**src/rtl/kbd_pkg.sv**
```systemverilog
// Shared types and constants for the PS/2 keyboard MMIO block.
// Receiver state encoding, register offsets and STATUS bit positions.
package kbd_pkg;

  typedef enum logic [1:0] {
    ST_IDLE   = 2'd0,
    ST_DATA   = 2'd1,
    ST_PARITY = 2'd2,
    ST_STOP   = 2'd3
  } rx_state_e;

  localparam logic [31:0] DATA_OFS   = 32'd0;
  localparam logic [31:0] STATUS_OFS = 32'd4;

  localparam int STAT_NE_BIT   = 0;
  localparam int STAT_OVF_BIT  = 1;
  localparam int STAT_PERR_BIT = 2;
  localparam int STAT_CNT_LSB  = 3;
  localparam int STAT_CNT_MSB  = 7;

  // PS/2 uses odd parity over the 8 data bits plus the parity bit.
  function automatic logic odd_parity_ok(input logic [7:0] d, input logic p);
    return ^{d, p};
  endfunction

endpackage

```
**src/rtl/ps2_rx_frame.sv**
```systemverilog
// PS/2 frame receiver: synchronizer, falling-edge detect, 11-bit frame FSM, inactivity timeout.
// Latency: rx_vld pulses one cycle after the stop bit is sampled.
// Backpressure: none; the keyboard cannot be stalled. Parity check under KBD_PARITY_CHECK_EN.
module ps2_rx_frame
  import kbd_pkg::*;
#(
  parameter int TIMEOUT_CYCLES = 50000
) (
  input  logic       clk_50m,
  input  logic       rst_n,
  input  logic       ps2_clk,
  input  logic       ps2_data,
  output logic [7:0] rx_dat,
  output logic       rx_vld,
  output logic       parity_err
);

  localparam int TW = $clog2(TIMEOUT_CYCLES + 1);

  logic [1:0]    clk_sync, dat_sync;
  logic          clk_prev;
  logic          fall, bit_in, timeout;
  rx_state_e     state, state_nxt;
  logic [2:0]    bit_cnt, bit_cnt_nxt;
  logic [7:0]    shift, shift_nxt, dat_nxt;
  logic          par_bit, par_bit_nxt;
  logic [TW-1:0] idle_cnt, idle_cnt_nxt;
  logic          vld_nxt, perr_nxt;

  assign fall    = clk_prev & ~clk_sync[1];
  assign bit_in  = dat_sync[1];
  assign timeout = (state != ST_IDLE) && !fall && (idle_cnt == TW'(TIMEOUT_CYCLES - 1));

  always_ff @(posedge clk_50m or negedge rst_n) begin
    if (!rst_n) begin
      clk_sync   <= 2'b11;
      dat_sync   <= 2'b11;
      clk_prev   <= 1'b1;
      state      <= ST_IDLE;
      bit_cnt    <= '0;
      shift      <= '0;
      par_bit    <= 1'b0;
      idle_cnt   <= '0;
      rx_dat     <= '0;
      rx_vld     <= 1'b0;
      parity_err <= 1'b0;
    end else begin
      clk_sync   <= {clk_sync[0], ps2_clk};
      dat_sync   <= {dat_sync[0], ps2_data};
      clk_prev   <= clk_sync[1];
      state      <= state_nxt;
      bit_cnt    <= bit_cnt_nxt;
      shift      <= shift_nxt;
      par_bit    <= par_bit_nxt;
      idle_cnt   <= idle_cnt_nxt;
      rx_dat     <= dat_nxt;
      rx_vld     <= vld_nxt;
      parity_err <= perr_nxt;
    end
  end

  always_comb begin
    state_nxt    = state;
    bit_cnt_nxt  = bit_cnt;
    shift_nxt    = shift;
    par_bit_nxt  = par_bit;
    dat_nxt      = rx_dat;
    vld_nxt      = 1'b0;
    perr_nxt     = 1'b0;
    idle_cnt_nxt = (state == ST_IDLE || fall) ? '0 : idle_cnt + 1'b1;
    if (timeout) begin
      state_nxt    = ST_IDLE;
      idle_cnt_nxt = '0;
    end else if (fall) begin
      case (state)
        ST_IDLE: begin
          if (!bit_in) begin
            state_nxt   = ST_DATA;
            bit_cnt_nxt = '0;
          end
        end
        ST_DATA: begin
          shift_nxt   = {bit_in, shift[7:1]};
          bit_cnt_nxt = bit_cnt + 1'b1;
          if (bit_cnt == 3'd7) state_nxt = ST_PARITY;
        end
        ST_PARITY: begin
          par_bit_nxt = bit_in;
          state_nxt   = ST_STOP;
        end
        ST_STOP: begin
          state_nxt = ST_IDLE;
          if (bit_in) begin
`ifdef KBD_PARITY_CHECK_EN
            if (odd_parity_ok(shift, par_bit)) begin
              vld_nxt = 1'b1;
              dat_nxt = shift;
            end else begin
              perr_nxt = 1'b1;
            end
`else
            vld_nxt = 1'b1;
            dat_nxt = shift;
`endif
          end
        end
        default: state_nxt = ST_IDLE;
      endcase
    end
  end

endmodule

```
**src/rtl/kbd_ps2_mmio.sv**
```systemverilog
// PS/2 keyboard receiver with byte FIFO behind a DATA/STATUS load-only MMIO window.
// Latency: byte visible and kbd_irq high two cycles after the stop bit is sampled; reads are combinational.
// Backpressure: none; bytes arriving at a full FIFO are dropped and flagged (parity check under KBD_PARITY_CHECK_EN).
module kbd_ps2_mmio
  import kbd_pkg::*;
#(
  parameter logic [31:0] BASE_ADDR      = 32'h0000_FF00,
  parameter int          FIFO_DEPTH     = 8,
  parameter int          TIMEOUT_CYCLES = 50000
) (
  input  logic        clk_50m,
  input  logic        rst_n,
  input  logic        ps2_clk,
  input  logic        ps2_data,
  input  logic        MemRead,
  input  logic [31:0] dataAddr,
  output logic [31:0] readData,
  output logic        kbd_irq
);

  localparam int AW = $clog2(FIFO_DEPTH);
  localparam int CW = AW + 1;

  logic [7:0]    rx_dat;
  logic          rx_vld, rx_perr;
  logic [7:0]    mem [FIFO_DEPTH];
  logic [AW-1:0] wptr, rptr;
  logic [CW-1:0] count, count_nxt;
  logic          ovf, perr_sticky;
  logic          hit_data, hit_status, not_empty, full;
  logic          pop, do_write, ovf_evt;

  ps2_rx_frame #(.TIMEOUT_CYCLES(TIMEOUT_CYCLES)) u_rx (
    .clk_50m    (clk_50m),
    .rst_n      (rst_n),
    .ps2_clk    (ps2_clk),
    .ps2_data   (ps2_data),
    .rx_dat     (rx_dat),
    .rx_vld     (rx_vld),
    .parity_err (rx_perr)
  );

  assign hit_data   = MemRead && (dataAddr == BASE_ADDR + DATA_OFS);
  assign hit_status = MemRead && (dataAddr == BASE_ADDR + STATUS_OFS);
  assign not_empty  = (count != '0);
  assign full       = (count == CW'(FIFO_DEPTH));
  assign pop        = hit_data && not_empty;
  // A pop in the same cycle frees the slot, so a full FIFO still accepts the byte.
  assign do_write   = rx_vld && (!full || pop);
  assign ovf_evt    = rx_vld && full && !pop;
  assign count_nxt  = count + CW'(do_write) - CW'(pop);

  always_comb begin
    readData = '0;
    if (pop) begin
      readData[7:0] = mem[rptr];
    end else if (hit_status) begin
      readData[STAT_NE_BIT]                = not_empty;
      readData[STAT_OVF_BIT]               = ovf;
      readData[STAT_PERR_BIT]              = perr_sticky;
      readData[STAT_CNT_MSB:STAT_CNT_LSB]  = 5'(count);
    end
  end

  always_ff @(posedge clk_50m) begin
    if (do_write) mem[wptr] <= rx_dat;
  end

  always_ff @(posedge clk_50m or negedge rst_n) begin
    if (!rst_n) begin
      wptr        <= '0;
      rptr        <= '0;
      count       <= '0;
      ovf         <= 1'b0;
      perr_sticky <= 1'b0;
      kbd_irq     <= 1'b0;
    end else begin
      if (do_write) wptr <= wptr + 1'b1;
      if (pop)      rptr <= rptr + 1'b1;
      count   <= count_nxt;
      kbd_irq <= (count_nxt != '0);
      // A fresh error event wins over the clear-on-read of STATUS.
      if (ovf_evt)         ovf <= 1'b1;
      else if (hit_status) ovf <= 1'b0;
      if (rx_perr)         perr_sticky <= 1'b1;
      else if (hit_status) perr_sticky <= 1'b0;
    end
  end

endmodule

```
**config.mk**
```make
export PLATFORM = ihp-sg13g2
export DESIGN_NAME = kbd_ps2_mmio
export DESIGN_NICKNAME = d
export VERILOG_FILES = /design/src/rtl/kbd_pkg.sv /design/src/rtl/ps2_rx_frame.sv /design/src/rtl/kbd_ps2_mmio.sv
export SDC_FILE = /design/constraint.sdc
export NUM_CORES = 1
export LEC_CHECK = 0
export ABC_CLOCK_PERIOD_IN_PS = 1550
export BUFFER_PORTS_ARGS = -buffer_cell sg13g2_buf_4
export CAP_MARGIN = 10
export CORE_MARGIN = 18
export CORE_UTILIZATION = 25
export DETAILED_ROUTE_END_ITERATION = 6
export GPL_TIMING_DRIVEN = 0
export MAX_ROUTING_LAYER = Metal4
export SLEW_MARGIN = 40
export SYNTH_ARGS = -nofsm -noshare
export SYNTH_HDL_FRONTEND = slang
export SYNTH_SLANG_ARGS = --single-unit
```
**constraint.sdc**
```tcl
create_clock -name clk_50m -period 1.55 [get_ports clk_50m]
set_input_delay 0 -clock clk_50m [delete_from_list [all_inputs] [get_ports clk_50m]]
set_output_delay 0 -clock clk_50m [all_outputs]
set_load 0.02 [all_outputs]
```
# [Yosys cells after proc, flatten, opt, wreduce, memory -nomap -nowiden]
# Memory sizes are Yosys's and may differ from the RTL's.
# Index checks and enable logic that the tools add are counted.
[totals] mem_count=1 ramBits=64 regBits=56
[memory_table] name="mem" depth=8 word_bits=8 rd=1 rd_clocked_by_memory_dff=0 write_ports=1 line_no="kbd_ps2_mmio.sv:26" rtl="logic [7:0] mem [FIFO_DEPTH];"
[classes] n_addsub=6 n_bitwise=3 n_eq_ne=11 n_reduce_logical=24 mux=19
[ops] operator="32-bit by 16-bit equality test with 1-bit output, second input constant" count=2
[ops] operator="16-bit 2-to-1 mux" count=2
[ops] operator="16-bit by 1-bit adder with 16-bit output, second input constant" count=1
[ops] operator="16-bit equality test, second input constant" count=1
[ops] operator="3-bit by 1-bit adder with 3-bit output, second input constant" count=3
[ops] operator="1-bit logical AND" count=8
[ops] operator="1-bit 2-to-1 mux" count=8
[ops] operator="2-bit 2-to-1 mux" count=4
[ops] operator="8-bit 2-to-1 mux" count=1
[ops] operator="2-bit case mux with 4 select lines" count=1
[ops] operator="4-bit AND reduction" count=2
[ops] operator="2-bit nonzero test" count=4
[ops] operator="4-bit nonzero test" count=2
[ops] operator="7-bit 2-to-1 mux" count=1
[ops] operator="3-bit case mux with 2 select lines" count=1
[ops] operator="3-bit AND reduction" count=2
[ops] operator="4-bit by 1-bit adder with 4-bit output" count=1
[ops] operator="2-bit equality test, second input constant" count=2
[ops] operator="4-bit equality test, second input constant" count=1
[ops] operator="4-bit by 1-bit subtractor with 4-bit output" count=1
[ops] operator="3-bit equality test, second input constant" count=1
[ops] operator="1-bit zero test" count=3
[ops] operator="3-bit 2-to-1 mux" count=1
[ops] operator="3-bit by 1-bit != test with 1-bit output, second input constant" count=1
[ops] operator="other kinds (7)" count=9

# [Logic depth before layout (Yosys ltp)]
# Gate-level depths: netlist (run 1).
[depth] word_depth=8 mapped_depth=7 depth_no_buf=5

# [Modules after synthesis]
# A second synthesis (run 1) with hierarchy kept.
[unflattened] hier_cells=483 area_unflattened_um2=10434.5
[by_module_without_submodules] module="kbd_ps2_mmio" area_per_inst_um2=6956.4 instances=1 cells_per_inst=309
[by_module_without_submodules] module="ps2_rx_frame" area_per_inst_um2=3478.2 instances=1 cells_per_inst=174

# [Worst setup path after synthesis (run 1)]
# OpenSTA, ideal clock, no wires.
[synth_timing] path_type="register to register" from="register u_rx.idle_cnt[0]" to="register u_rx.idle_cnt[11]" path_slack_ns=0.441 n_path_buf=2 arrival_ns=0.987 path_stages_with_launch=8 cell_sequence="dfrbpq_1 -> and4_1 -> buf_1 -> and2_1 -> buf_1 -> nand4_1 -> xor2_1 -> nor2_1"
[synth_between] elab_chain_cells=3
[synth_lines] item="start, declared" line_no="ps2_rx_frame.sv:27" rtl="logic [TW-1:0] idle_cnt, idle_cnt_nxt;"
[synth_lines] item="start signal, assigned" line_no="ps2_rx_frame.sv:55" rtl="idle_cnt <= idle_cnt_nxt;"
[synth_lines] item="16-bit by 1-bit adder with 16-bit output or 16-bit equality test (tied branches)" line_no="ps2_rx_frame.sv:70, ps2_rx_frame.sv:32"
[synth_lines] item="16-bit 2-to-1 mux or 1-bit logical AND (tied branches)" line_no="ps2_rx_frame.sv:70, ps2_rx_frame.sv:32"
[synth_lines] item="16-bit 2-to-1 mux (*)" line_no="ps2_rx_frame.sv:71" rtl="if (timeout) begin"
[synth_lines] item="named net u_rx.idle_cnt_nxt[11]" line_no="ps2_rx_frame.sv:27"
# The timed path passes the listed nets; every way through them passes the cells marked *.
# A chain may end at the register's enable or synchronous reset.

# [Worst setup path in the final report (run 1)]
[layout_timing] from="register rptr[1]" to="output port readData[0]"
[layout_between] elab_chain_cells=2
[layout_lines] item="start, declared" line_no="kbd_ps2_mmio.sv:27" rtl="logic [AW-1:0] wptr, rptr;"
[layout_lines] item="start signal, assigned" line_no="kbd_ps2_mmio.sv:79" rtl="if (pop) rptr <= rptr + 1'b1;"
[layout_lines] item="memory read 8 x 8 bit"
[layout_lines] item="8-bit 2-to-1 mux" line_no="kbd_ps2_mmio.sv:55" rtl="if (pop) begin"
[layout_lines] item="end, declared" line_no="kbd_ps2_mmio.sv:17" rtl="output logic [31:0] readData,"
# No other way between the ends.

==> results of run 1 <==
[power breakdown]
| group | switching, mW | internal, mW | total (mW) |
|---|---|---|---|
| clock network | 1.21 | 3.07 | 4.28 |
| registers | 0.101 | 4.44 | 4.54 |
| logic | 0.345 | 0.264 | 0.610 |
[sequential cells by signal (all words and copies together) (netlist names)]
| signal | flops |
|---|---|
| mem | 64 |
| u_rx.idle_cnt | 16 |
| u_rx.rx_dat | 8 |
| u_rx.shift | 8 |
| count | 4 |
| rptr | 3 |
| u_rx.bit_cnt | 3 |
| wptr | 3 |
| u_rx.clk_sync | 2 |
| u_rx.dat_sync | 2 |
| u_rx.state | 2 |
| kbd_irq | 1 |
| ovf | 1 |
| u_rx.clk_prev | 1 |
| u_rx.rx_vld | 1 |
[cell families after synthesis]
| logic type | after synthesis | synth area share [%] |
|---|---|---|
| other | 2 | 0.136 |
| AOI/OAI and AO/OA | 42 | 3.97 |
| DFF | 119 | 54.8 |
| xor gates and xnor gates | 23 | 3.14 |
| muxes | 98 | 19.7 |
| buffers and inverters | 80 | 5.93 |
| and+or+nand+nor | 136 | 12.3 |
[what timing repair did]
action | CTS | global route
setup endpoints to repair | 8 | 7
hold buffers | 5 | 0
gates resized for setup | 15 | 9
setup buffers | 0 | 2
pin swaps | 1 | 4
hold endpoints to repair | 4 | 0
[routing by layer]
layer   part of all wire, %  up-vias  wire (um)  global-route usage (%)
Metal5                    0        -          0                       -
Metal4                  1.2        0        223                       0
Metal3                   48       45       9160                    7.81
Metal2                   51     1796       9780                    10.1
Metal1                    -     2213          -                       -
[synth_stat cells (all sizes together) (8+ instances only)]
cell / instances / share of area (%)
dfrbpq: 119 / 55
mux2: 82 / 14
buf: 67 / 5.3
nor2: 30 / 2.0
nand2: 22 / 1.5
mux4: 16 / 5.7
a21oi: 14 / 1.2
o21ai: 14 / 1.2
inv: 13 / 0.66
nor3: 13 / 1.2
nor4: 13 / 1.9
xnor2: 13 / 1.8
nand3: 12 / 1.0
nor2b: 10 / 0.85
xor2: 10 / 1.4
nand2b: 9 / 0.77
nand4: 9 / 0.92
and4: 8 / 1.1
[through the flow]
stage | cell area, um^2 | power (mW)
6_report | 13900 | 9.43
5_1_grt | 13900 | 9.74
4_1_cts | 13800 | 9.47
3_5_place_dp | 12200 | 5.16
3_3_place_gp | 11900 | 5.10
2_1_floorplan | 11300 | 4.94
[how the worst min path moves through the flow]
stage / start / endpoint / slack (ps) / cells past startpoint
2_1_floorplan: ps2_clk / u_rx.clk_sync[0] / 50 / 1
3_3_place_gp: ps2_clk / u_rx.clk_sync[0] / 120 / 2
3_5_place_dp: ps2_clk / u_rx.clk_sync[0] / 120 / 2
4_1_cts: dataAddr[2] / ovf / 60 / 4
5_1_grt: ps2_clk / u_rx.clk_sync[0] / 110 / 3
6_report: dataAddr[2] / ovf / 100 / 4
[worst register-to-register path, delay by kind of cell (launching register included)]
| family | cells | stage delay (ps) |
|---|---|---|
| DFF | 1 | 160 |
| xor gates and xnor gates | 1 | 90 |
| and+or+nand+nor | 3 | 310 |
| buffers and inverters | 5 | 710 |
[final cells by class]
| class | instances | share of cell area, % |
|---|---|---|
| tie | 88 | 4.59 |
| multi-input combinational | 299 | 30.1 |
| buffer | 65 | 4.08 |
| clock buffer | 49 | 10.8 |
| timing repair buffer | 85 | 7.69 |
| sequential | 119 | 41.9 |
| inverter | 13 | 0.508 |
| clock inverter | 9 | 0.352 |
==> results.md, run 1 <==
Global route:
- The initial antenna violation count is 0.
- The number of global-route vias before repair is 4327.
- The total track usage is under 10%.
- The remaining global-route overflow is 0.
- The maximum number of pins on one net before global-route repair is 17.
- The wire length of the first global-routing pass is about 30000 um.

Synthesis:
- For this run, the number of Yosys warnings is 1.
- For this run, the register share of the synthesized area comes to 54.8%.
- After synthesis the netlist holds a flip-flop and latch count of 119.
- The synthesized netlist cell count is 500.
- After synthesis, the mean cell area works out to 21.3 um^2.
- Among all flip-flop cells after synthesis, the most frequent one is dfrbpq_1.
- The post-synthesis instance area is roughly 0.011 mm^2.
- The count of distinct cell types in the synthesized netlist is 34.

Critical path:
- Data on the critical path arrives at its endpoint at between 1000 and 1500 ps.
- The worst register-to-register path begins at count[1].
- For this design, the slowest cell found on the critical path is dfrbpq_1.
- The total number of cells along the worst setup path is 8.
- In this run the worst path has a maximum fanout of 8.
- The type of origin of the critical path is a flip-flop.
- The critical path in this run is classified as reg2out.
- The dominant cell type by count on the critical path is buf_8.
- The cell family contributing the most delay on the critical path is buffers and inverters.
- Across all register-to-register paths, the minimum setup slack is ~150 ps.
- Traced cell by cell, the critical path runs through buf_1, buf_8, buf_2, buf_8, mux4_1, o21ai_1, a21oi_2, buf_4.
- At the worst endpoint, the required time is about 1600 ps.
- The critical path ends at readData[0].
- The type of element capturing the critical path is a primary output.
- The critical path starts at rptr[1].
- The worst register-to-register path ends at rptr[0].
- Together, buffers and inverters on the worst path number 5.
- The cell depth of the worst flop-to-flop path is 9.
- For this run, the slowest stage of the critical path takes about 170 ps.

Layout:
- The area occupied by multi-input gates is ~0.0042 mm^2.
- The commonest non-fill, non-tap cell in the layout is dfrbpq_1.
- Once layout is complete, the utilization of the core stands at 33.1%.
- The share of final-layout standard cells stronger than drive strength 1 is 17.3%.
- The top cell types in the final layout, fill and taps aside, are dfrbpq_1 (119), mux2_1 (82), buf_1 (79).
- Excluding fillers, the count of instances in the completed layout stands at just over 700.
- The number of fillers in the final layout is 2666.
- Across the whole layout, storage elements account for between 0.005 and 0.006 mm^2.
- The repair_antennas step left the layout with diodes totalling 0.
- The net count of the finished layout is between 700 and 800.
- The synthesis-to-layout area growth is 30.8%.

Die:
- Across the placement rows, the number of tap cells is 0.
- The die covers 0.0587 mm^2.
- The starting density of the core is around a quarter.
- The die width is approximately 240 um.
- The vertical die dimension is between 200 and 250 um.
- The cell row count is 54.
- The core box area is 0.0420 mm^2.
- The number of I/O pins is 70.

Place:
- The last weighted congestion value of the routability-driven placer is approximately 0.56.
- Prior to clock tree synthesis, the placed netlist has a worst setup slack of about 35 ps.
- The sum of net half-perimeters after detailed placement is 14000 um.
- During placement, the flow inserted port buffers numbering 44.
- After detailed placement, the design holds a cell count of about 660.

Timing:
- The time the final worst path needs with I/O delays and setup is ~1400 ps.
- The headroom to the max-slew limit is roughly 90%.
- The worst path uses between 90% and 100% of the clock period.
- The total negative slack for setup checks is 0 ps.
- Setup repair after global routing left no endpoint under its margin.
- The final max-slew violation count came to 0.
- For the pin with the worst max-slew slack, the measured transition is roughly 280 ps.
- The worst-case hold slack is around 96 ps.
- The worst setup margin is a little over 100 ps.
- The setup violation total in the final timing report is 0.
- The number of max-fanout violations in the final report is 1.
- The peak clock frequency supported by timing is 691 MHz.
- The number of failing hold endpoints at the final stage was 0.
- The clock tree skew after final layout is between 8 and 9 ps.

Detailed routing:
- The number of vias per cell after detailed routing is around 5.6.
- The DRC violation count after routing is 0.
- The number of vias in the routed layout is slightly above 4000.
- The detailed router's first-iteration violation count is around 170.
- The count of nets left with antenna violations once routing finished came out at 0.
- For this block, the routed nets add up to approximately 19000 um of wire.
- After detailed routing, the average wire length per cell comes to between 20 and 30 um.
- The first detailed-routing pass took 4 iterations.

Run status:
- The checks that failed: max-fanout violations.
- The flow ran to the end, but the final reports show violations.

Power:
- The total power divided by cell area is around 680 mW/mm^2.
- IR analysis of the VDD net gives a maximum drop of between 6 and 7 mV.
- The static power due to leakage is about 1900 nW.

Clock tree:
- The clock tree from TritonCTS is done.
- In this run the number of H-tree levels came out at 5.
- The clock reaches the later pin of the worst-skew pair after 370 ps.
- The clock sink count is around 120.
- The maximum clock insertion buffer count is 3.
- After clock tree synthesis, the clock-pin slew on the worst setup and hold paths is roughly 20 ps.
- The number of buffers inserted during clock tree synthesis is ~50.
- The clock root buffer master is buf_8.

Min path:
- The worst min-delay path category is in2reg.

Run:
- Max-cap violations in this run came to 0.
Note: power is estimated with default switching activity, not from simulation.
==> inputs of run 2 (changes only) <==
--- a/config.mk
+++ b/config.mk
@@ -5,7 +5,7 @@
 export SDC_FILE = /design/constraint.sdc
 export NUM_CORES = 1
 export LEC_CHECK = 0
-export ABC_CLOCK_PERIOD_IN_PS = 1550
+export ABC_CLOCK_PERIOD_IN_PS = 1800
 export BUFFER_PORTS_ARGS = -buffer_cell sg13g2_buf_4
 export CAP_MARGIN = 10
 export CORE_MARGIN = 18
==> constraint.sdc (replaced) <==
create_clock -name clk_50m -period 1.8 [get_ports clk_50m]
set_input_delay 0 -clock clk_50m [delete_from_list [all_inputs] [get_ports clk_50m]]
set_output_delay 0 -clock clk_50m [all_outputs]
set_load 0.02 [all_outputs]
==> run 2 against run 1 <==
  * Largest power group unchanged
  * Critical path depth did not move
  * Routed wire length fell by 0.33%
  * Count of clock-buffer cells in the layout did not move
  * The flow still finishes with violations (max-fanout violations)
  * First-iteration DRC count fell by 1.7%
  * Utilization fell by 0.27 points
  * Clock skew fell by 0.90 ps
  * Largest cell class unchanged
  * Combinational power fell by 14%
  * Critical path type unchanged
==> results.md, run 2 (synthesis results as in run 1) <==
Timing:
- Derived from the worst setup path, the maximum achievable clock frequency is between 600 and 700 MHz.
- In the finished design, the share of the clock period the worst path needs comes to between 90% and 100%.
- The headroom to the max-slew limit is 88.7% (-0.22 points).
- Counting I/O delays and the setup requirement, the final critical path takes ~1700 ps.
- The clock tree skew after final layout is 8.02 ps (-0.899 ps).
- The total negative slack for setup checks was 0 ps (unchanged).
- The number of failing hold endpoints at the final stage came to 0 (unchanged).
- The final max-slew violation count is 0 (unchanged).
- The number of max-fanout violations in the final report is 1 (unchanged).
- Setup repair after global routing left no endpoint under its margin.
- The setup violation total in the final timing report is 0 (unchanged).
- The transition time at the pin with the least slew margin is 284 ps (+5.60 ps).

Critical path:
- STA classifies the critical path endpoint as a primary output.
- The worst path required time is 1800 ps (+250 ps).
- The source of the worst register-to-register timing path is count[1].
- The most critical setup path has its startpoint at rptr[1].
- The worst setup path is of the reg2out kind.
- The largest incremental delay on the critical path is 180 ps (about the same).
- The count of buffering cells on the critical path with inverters included is 5 (unchanged).
- The maximum fanout along the worst path came to 8 (unchanged).
- The kind of cell with the highest combined delay along the critical path is buffers and inverters.
- STA classifies the critical path startpoint as a flip-flop.
- Traced cell by cell, the critical path runs through buf_1, buf_2, buf_1, buf_2, mux4_1, o21ai_1, a21oi_1, buf_4.
- The largest individual stage delay along the critical path comes from the cell buf_2.
- The arrival time of data at the critical path endpoint was 1660 ps (+210 ps).

Global route:
- The total track usage is 6.15% (+0.016 points).
- The Metal2 global-route usage is 10.2% (+0.037 points).
- The initial antenna violation count is 0 (unchanged).
- The maximum number of pins on one net before global-route repair is 17 (unchanged).
- The wire length of the first global-routing pass is 29900 um (+0.24%).
- The Metal4 track utilization from global routing is 0% (unchanged).
- The Metal3 track demand over resource in global routing came to 7.82% (+0.012 points).
- The remaining global-route overflow is 0 (unchanged).
- The layer with the highest usage after global routing is Metal2.
- The number of global-route vias before repair came to 4328 (+0.023%).

Clock tree:
- The post-CTS setup-driven buffer insertion count came to 0 (unchanged).
- The clock sink count is 119 (unchanged).
- The number of buffers inserted during clock tree synthesis is 49 (unchanged).
- The tree is rooted in a buf_8.
- The maximum level of the CTS H-tree was 5 (unchanged).
- The clock tree from TritonCTS is done.
- The CTS clock-pin slew for the worst setup and hold paths came to 20 ps (about the same).
- The maximum clock insertion buffer count was 3 (unchanged).
- The clock latency reported for the late side of the worst-skew pair was 370 ps (about the same).

Layout:
- mem holds more flip-flops than any other register.
- The synthesis-to-layout area growth is 29.7%.
- The share of final-layout standard cells stronger than drive strength 1 is 16.8% (-0.55 points).
- The number of flip-flops in the largest register is 64 (unchanged).
- The top cell types in the final layout, fill and taps aside, are dfrbpq_1 (119), mux2_1 (82), buf_1 (81).
- The number of nets in the final layout is 757 (unchanged).
- The diode insertion count for antenna repair is 0 (unchanged).
- Leaving out fill and tap cells, the most frequent cell in the layout is dfrbpq_1.
- The number of fillers in the final layout is 2677 (+0.41%).
- In the final layout, the registers with the most flip-flops are mem x64, u_rx.idle_cnt x16.

Die:
- The core box area was 0.0420 mm^2 (unchanged).
- The number of I/O pins is 70 (unchanged).
- The die width came to 242 um (unchanged).
- The well tap count is 0 (unchanged).
- The starting density of the core was 25.3% (unchanged).
- The overall die area is 0.0587 mm^2 (unchanged).
- The vertical die dimension is 242 um (unchanged).
- The cell row count is 54 (unchanged).

Detailed routing:
- The number of vias in the routed layout is 4040 (-0.35%).
- The count of nets left with antenna violations after detail routing was 0 (unchanged).
- The DRC violation count after routing is 0 (unchanged).
- The number of vias per cell after detailed routing is 5.56 (-0.35%).
- The sum of routed wire length over all layers came to 19100 um (-0.33%).
- The average detailed-routed wire length per instance came to 26.3 um (-0.33%).
- The number of iterations in the first detailed-routing pass was 4 (unchanged).
- The detailed router's first-iteration violation count is 169 (-1.7%).

Power:
- The maximum ir drop on the vdd rail is 5.92 mV (-14%).
- The static power due to leakage is 1850 nW (about the same).
- The overall power of the completed layout is 8.11 mW (-14%).
- The total power divided by cell area is 588 mW/mm^2 (-13%).

Run:
- The number of violations of the max-capacitance limit is 0 (unchanged).

Place:
- The last weighted congestion value of the routability-driven placer is 0.565 (unchanged).
- The number of port buffers is 44 (unchanged).
- The sum of net half-perimeters after detailed placement is 14000 um (unchanged).

Run status:
- The final reports fail on max-fanout violations.
- The flow ran to the end, but the final reports show violations.

Min path:
- The beginning of the worst hold path is dataAddr[21].
- The path class of the tightest hold or removal check is in2reg.
==> run 2: cell count changes in the layout (fill, tap and decap cells not counted), sizes merged <==
cell,delta
dlygate4sd2,+1
dlygate4sd3,-1
==> run 2: worst reg2reg max path, delay by kind of cell (launching register included) <==
kind / cells / stage delay [ps]
buf+inv: 3 / 400
simple gates: 2 / 370
mux: 1 / 200
flops: 1 / 160
compound gates: 1 / 110
==> run 2: through the flow <==
step           hold slack, ps  instances  worst slack (ps)  area [um^2]  util, %
6_report                 64.0        727               141        13800     32.8
5_1_grt                  69.7        727              18.2        13800     32.8
4_1_cts                  32.0        727              8.82        13800     32.8
3_5_place_dp              122        664               285        12200     28.9
3_3_place_gp              122        630               442        11900     28.3
2_1_floorplan            50.8        586               691        11300        -
==> run 2: power breakdown <==
part | switching [mW] | internal, mW
Combinational | 0.298 | 0.224
Sequential | 0.0866 | 3.82
Clock | 1.04 | 2.64
Total | 1.42 | 6.69
==> run 2: cell type report <==
class | count | area [um^2] | area share [%]
flip-flops and latches | 119 | 5830 | 42.2
tie cells | 88 | 639 | 4.63
clock inverters | 9 | 49.0 | 0.355
clock buffers | 49 | 1500 | 10.9
multi-input cells | 299 | 4180 | 30.3
repair buffers | 83 | 974 | 7.06
plain buffers | 67 | 561 | 4.06
inverters | 13 | 70.8 | 0.513
==> run 2: worst paths after layout <==
check / cells past startpoint / slack (ps) / endpoint
worst max-delay path: 8 / 140 / readData[0]
worst min-delay path: 6 / 60 / rptr[0]
worst max register to register: 7 / 430 / mem[0][5]
worst min register to register: 0 / 190 / u_rx.dat_sync[1]
max in group asynchronous: 4 / 1080 / count[1]
min in group asynchronous: 3 / 320 / u_rx.shift[7]
==> run 2: timing repair <==
| item | 4_1_cts | 5_1_grt |
|---|---|---|
| pin swaps | 0 | 1 |
| gates resized for setup | 2 | 5 |
| endpoints found under the hold margin | 4 | 0 |
| setup endpoints to repair | 5 | 8 |
| hold buffers | 5 | 0 |
==> run 2: per-layer routing <==
layer	vias up	wire length (um)
Metal5	-	0
Metal4	0	209
Metal3	38	9120
Metal2	1792	9770
Metal1	2210	-
==> inputs of run 3 (changes only) <==
--- a/config.mk
+++ b/config.mk
@@ -12,6 +12,7 @@
 export CORE_UTILIZATION = 25
 export DETAILED_ROUTE_END_ITERATION = 6
 export GPL_TIMING_DRIVEN = 0
+export HOLD_SLACK_MARGIN = 0.12
 export MAX_ROUTING_LAYER = Metal4
 export SLEW_MARGIN = 40
 export SYNTH_ARGS = -nofsm -noshare
==> run 3 against run 2 <==
  * The run still ends with max-fanout violations unresolved
  * Power about the same
  * Sequential share of layout area decreased by 0.39 points
  * Combinational power increased by 1%
  * Routed wire length increased by 0.99%
  * Clock skew about the same
  * Via count increased by 1.2%
  * Critical endpoint is now readData[4]
  * Largest cell class unchanged
  * Largest power group unchanged
==> results.md, run 3 (synthesis results as in run 1) <==
Min path:
- The hold-critical path depth is 7 (+1).
- The min-delay analysis places its worst path in the category in2reg.
- The worst hold endpoint is kbd_irq.
- In this run the most critical hold path is launched from dataAddr[11].

Clock tree:
- The CTS clock-pin slew for the worst setup and hold paths is 20 ps (about the same).
- The post-CTS setup-driven buffer insertion count is 0 (unchanged).
- The clock sink count came to 119 (unchanged).
- The clock root buffer master is buf_8.
- The clock tree from TritonCTS is done.
- The number of buffers inserted during clock tree synthesis was 49 (unchanged).
- The clock latency reported for the late side of the worst-skew pair came to 370 ps (about the same).
- The maximum clock insertion buffer count is 3 (unchanged).
- The maximum level of the CTS H-tree is 5 (unchanged).

Power:
- The combinational power share is 6.5% (about the same).
- The portion of total power attributed to the clock network was 45.3% (about the same).
- The total internal power came to 6.69 mW (about the same).
- The total power divided by cell area is 582 mW/mm^2 (-0.87%).
- The overall power of the completed layout is 8.12 mW (about the same).
- The register share of total power came to 48.2% (about the same).
- The switching power of the nets is 1.42 mW (about the same).
- The switching share of total power was 17.5% (about the same).
- The maximum ir drop on the vdd rail is 5.92 mV (about the same).
- The static power due to leakage was 1850 nW (-0.31%).

Critical path:
- The arrival time of data at the critical path endpoint is 1650 ps (about the same).
- The type of element capturing the critical path is a primary output.
- The cell family contributing the most delay on the critical path is buffers and inverters.
- The critical path in this run is classified as in2out.
- The signal on the critical path passes through dlygate4sd3_1, buf_4, or4_1, nor3_2, buf_8, buf_1, nand3_1, o21ai_1, buf_4.
- STA classifies the critical path startpoint as an input pin.
- The count of buffering cells on the critical path with inverters included was 5 (unchanged).
- The reg-to-reg setup timing slack was 380 ps (-50 ps).
- The worst path required time is 1800 ps (about the same).
- The cell depth of the worst flop-to-flop path was 7 (unchanged).
- The slowest stage of the critical path belongs to the cell dlygate4sd3_1.
- The source of the worst register-to-register timing path is count[1].
- The dominant cell type by count on the critical path is buf_4.
- The endpoint identified for the worst register-to-register timing path is ovf.
- The maximum fanout along the worst path is 8 (unchanged).
- The largest incremental delay on the critical path came to 370 ps (+190 ps).

Timing:
- The time the final worst path needs with I/O delays and setup is 1650 ps (-9.54 ps).
- The number of max-fanout violations in the final report is 1 (unchanged).
- The setup violation total in the final timing report is 0 (unchanged).
- The transition time at the pin with the least slew margin was 279 ps (-5.60 ps).
- The number of failing hold endpoints at the final stage was 0 (unchanged).
- The final max-slew violation count is 0 (unchanged).
- The share of the clock period used by the worst path is 91.6% (-0.53 points).
- The total negative slack for setup checks is 0 ps (unchanged).
- The worst setup margin was 151 ps (+9.54 ps).
- The clock tree skew after final layout is 8.31 ps (+0.294 ps).
- The peak clock frequency supported by timing is 606 MHz (+0.58%).
- The headroom to the max-slew limit is 88.9% (+0.22 points).
- Setup repair after global routing left no endpoint under its margin.

Global route:
- The maximum number of pins on one net before global-route repair was 17 (unchanged).
- The wire length of the first global-routing pass is 30100 um (+0.60%).
- The total track usage is 6.18% (+0.034 points).
- The initial antenna violation count is 0 (unchanged).
- The number of global-route vias before repair came to 4368 (+0.92%).
- The remaining global-route overflow is 0 (unchanged).

Detailed routing:
- The average detailed-routed wire length per instance is 26.2 um (-0.11%).
- The number of vias in the routed layout is 4088 (+1.2%).
- The number of iterations in the first detailed-routing pass is 4 (unchanged).
- The number of vias per cell after detailed routing is 5.56 (about the same).
- The sum of routed wire length over all layers came to 19300 um (+0.99%).
- The detailed router's first-iteration violation count is 167 (-1.2%).
- The count of nets left with antenna violations after detail routing is 0 (unchanged).
- The DRC violation count after routing is 0 (unchanged).

Die:
- The well tap count was 0 (unchanged).
- The overall die area was 0.0587 mm^2 (unchanged).
- The vertical die dimension is 242 um (unchanged).
- The die width came to 242 um (unchanged).
- The starting density of the core is 25.3% (unchanged).
- The number of I/O pins came to 70 (unchanged).
- The cell row count was 54 (unchanged).
- The core box area is 0.0420 mm^2 (unchanged).

Layout:
- The area growth from synthesis to layout is 30.9%.
- The number of fillers in the final layout is 2672 (-0.19%).
- The library cells used most frequently in the layout, excluding fill and tap cells, are dfrbpq_1 (119), mux2_1 (82), buf_1 (81).
- The share of final-layout standard cells stronger than drive strength 1 is 16.6% (-0.18 points).
- The diode insertion count for antenna repair was 0 (unchanged).
- The number of nets in the final layout is 765 (+1.1%).
- In the final layout, the registers with the most flip-flops are mem x64, u_rx.idle_cnt x16.
- The library cell used most frequently in the layout, excluding fill and tap cells, is dfrbpq_1.
- The number of flip-flops in the largest register is 64 (unchanged).
- The total non-filler cell area in the finished layout is 0.0139 mm^2 (+0.93%).
- Counting flops per register, the top entry is mem.
- The count of placed standard cells in the final layout, fillers left out is 735 (+1.1%).

Place:
- The sum of net half-perimeters after detailed placement is 14000 um (unchanged).
- The number of port buffers is 44 (unchanged).
- The area of placed instances is 0.0122 mm^2 (unchanged).
- The last weighted congestion value of the routability-driven placer was 0.565 (unchanged).
- The post-place setup slack came to 285 ps (unchanged).
- The total placed cells including tap cells is 664 (unchanged).

Run status:
- The flow ran to the end, but the final reports show violations.
- The checks that failed: max-fanout violations.

Run:
- The number of violations of the max-capacitance limit came to 0 (unchanged).
## run 3: cell types whose count changed in the layout (fill, tap and decap cells not counted), sizes merged
cell         before  now
dlygate4sd2       1    2
dlygate4sd3       4   11
## run 3: what timing repair did
item / in CTS / in global routing
gates resized for setup: 2 / 6
hold buffers: 13 / 0
hold endpoints to repair: 20 / 0
endpoints found under the setup margin: 5 / 10
gates cloned: 0 / 0
pin swaps: 0 / 1
## run 3: cell type report
cell class	count	area, um^2	share of cell area, %
multi-input combinational	299	4180	30.0
tie	88	639	4.58
clock inverter	9	49.0	0.352
clock buffer	49	1500	10.8
buffer	67	561	4.02
inverter	13	70.8	0.508
sequential	119	5830	41.8
timing repair buffer	91	1100	7.92
## run 3: how the worst max path moves through the flow
stage                     cells after the start  slack [ps]             start                end
final                                         9         150       dataAddr[5]        readData[4]
after global routing                          8          20           rptr[1]        readData[0]
after CTS                                     8           9           rptr[1]        readData[0]
after detailed placement                      9         280      dataAddr[12]          mem[1][4]
after global placement                        6         440           rptr[0]        readData[0]
after floorplan                               7         690  u_rx.idle_cnt[0]  u_rx.idle_cnt[11]
## run 3: metrics by stage
stage / hold WS [ps] / util (%)
2_1_floorplan: 50.8 / -
3_3_place_gp: 122 / 28.3
4_1_cts: 146 / 33.1
5_1_grt: 175 / 33.1
6_report: 172 / 33.1
3_5_place_dp: 122 / 28.9
## run 3: power groups by stage
stage	Sequential, mW	Clock (mW)	Combinational [mW]
CTS	3.91	3.73	0.526
detailed placement	3.94	0	0.511
global route	3.93	3.88	0.589
floorplan	3.91	0	0.342
global placement	3.93	0	0.464
finish	3.91	3.68	0.527
## run 3: per-layer routing
metal / GRT usage (%) / wire length, um
Metal3: 7.86 / 9200
Metal4: 0 / 172
Metal2: 10.2 / 9920
Metal5: - / 0
## run 3: worst min-delay path, cell delays in order
cell and delay (ps):
buf_4 60, inv_1 50, nor4_2 60, nand4_1 50, buf_2 130, nand2_1 70
a21oi_1 60
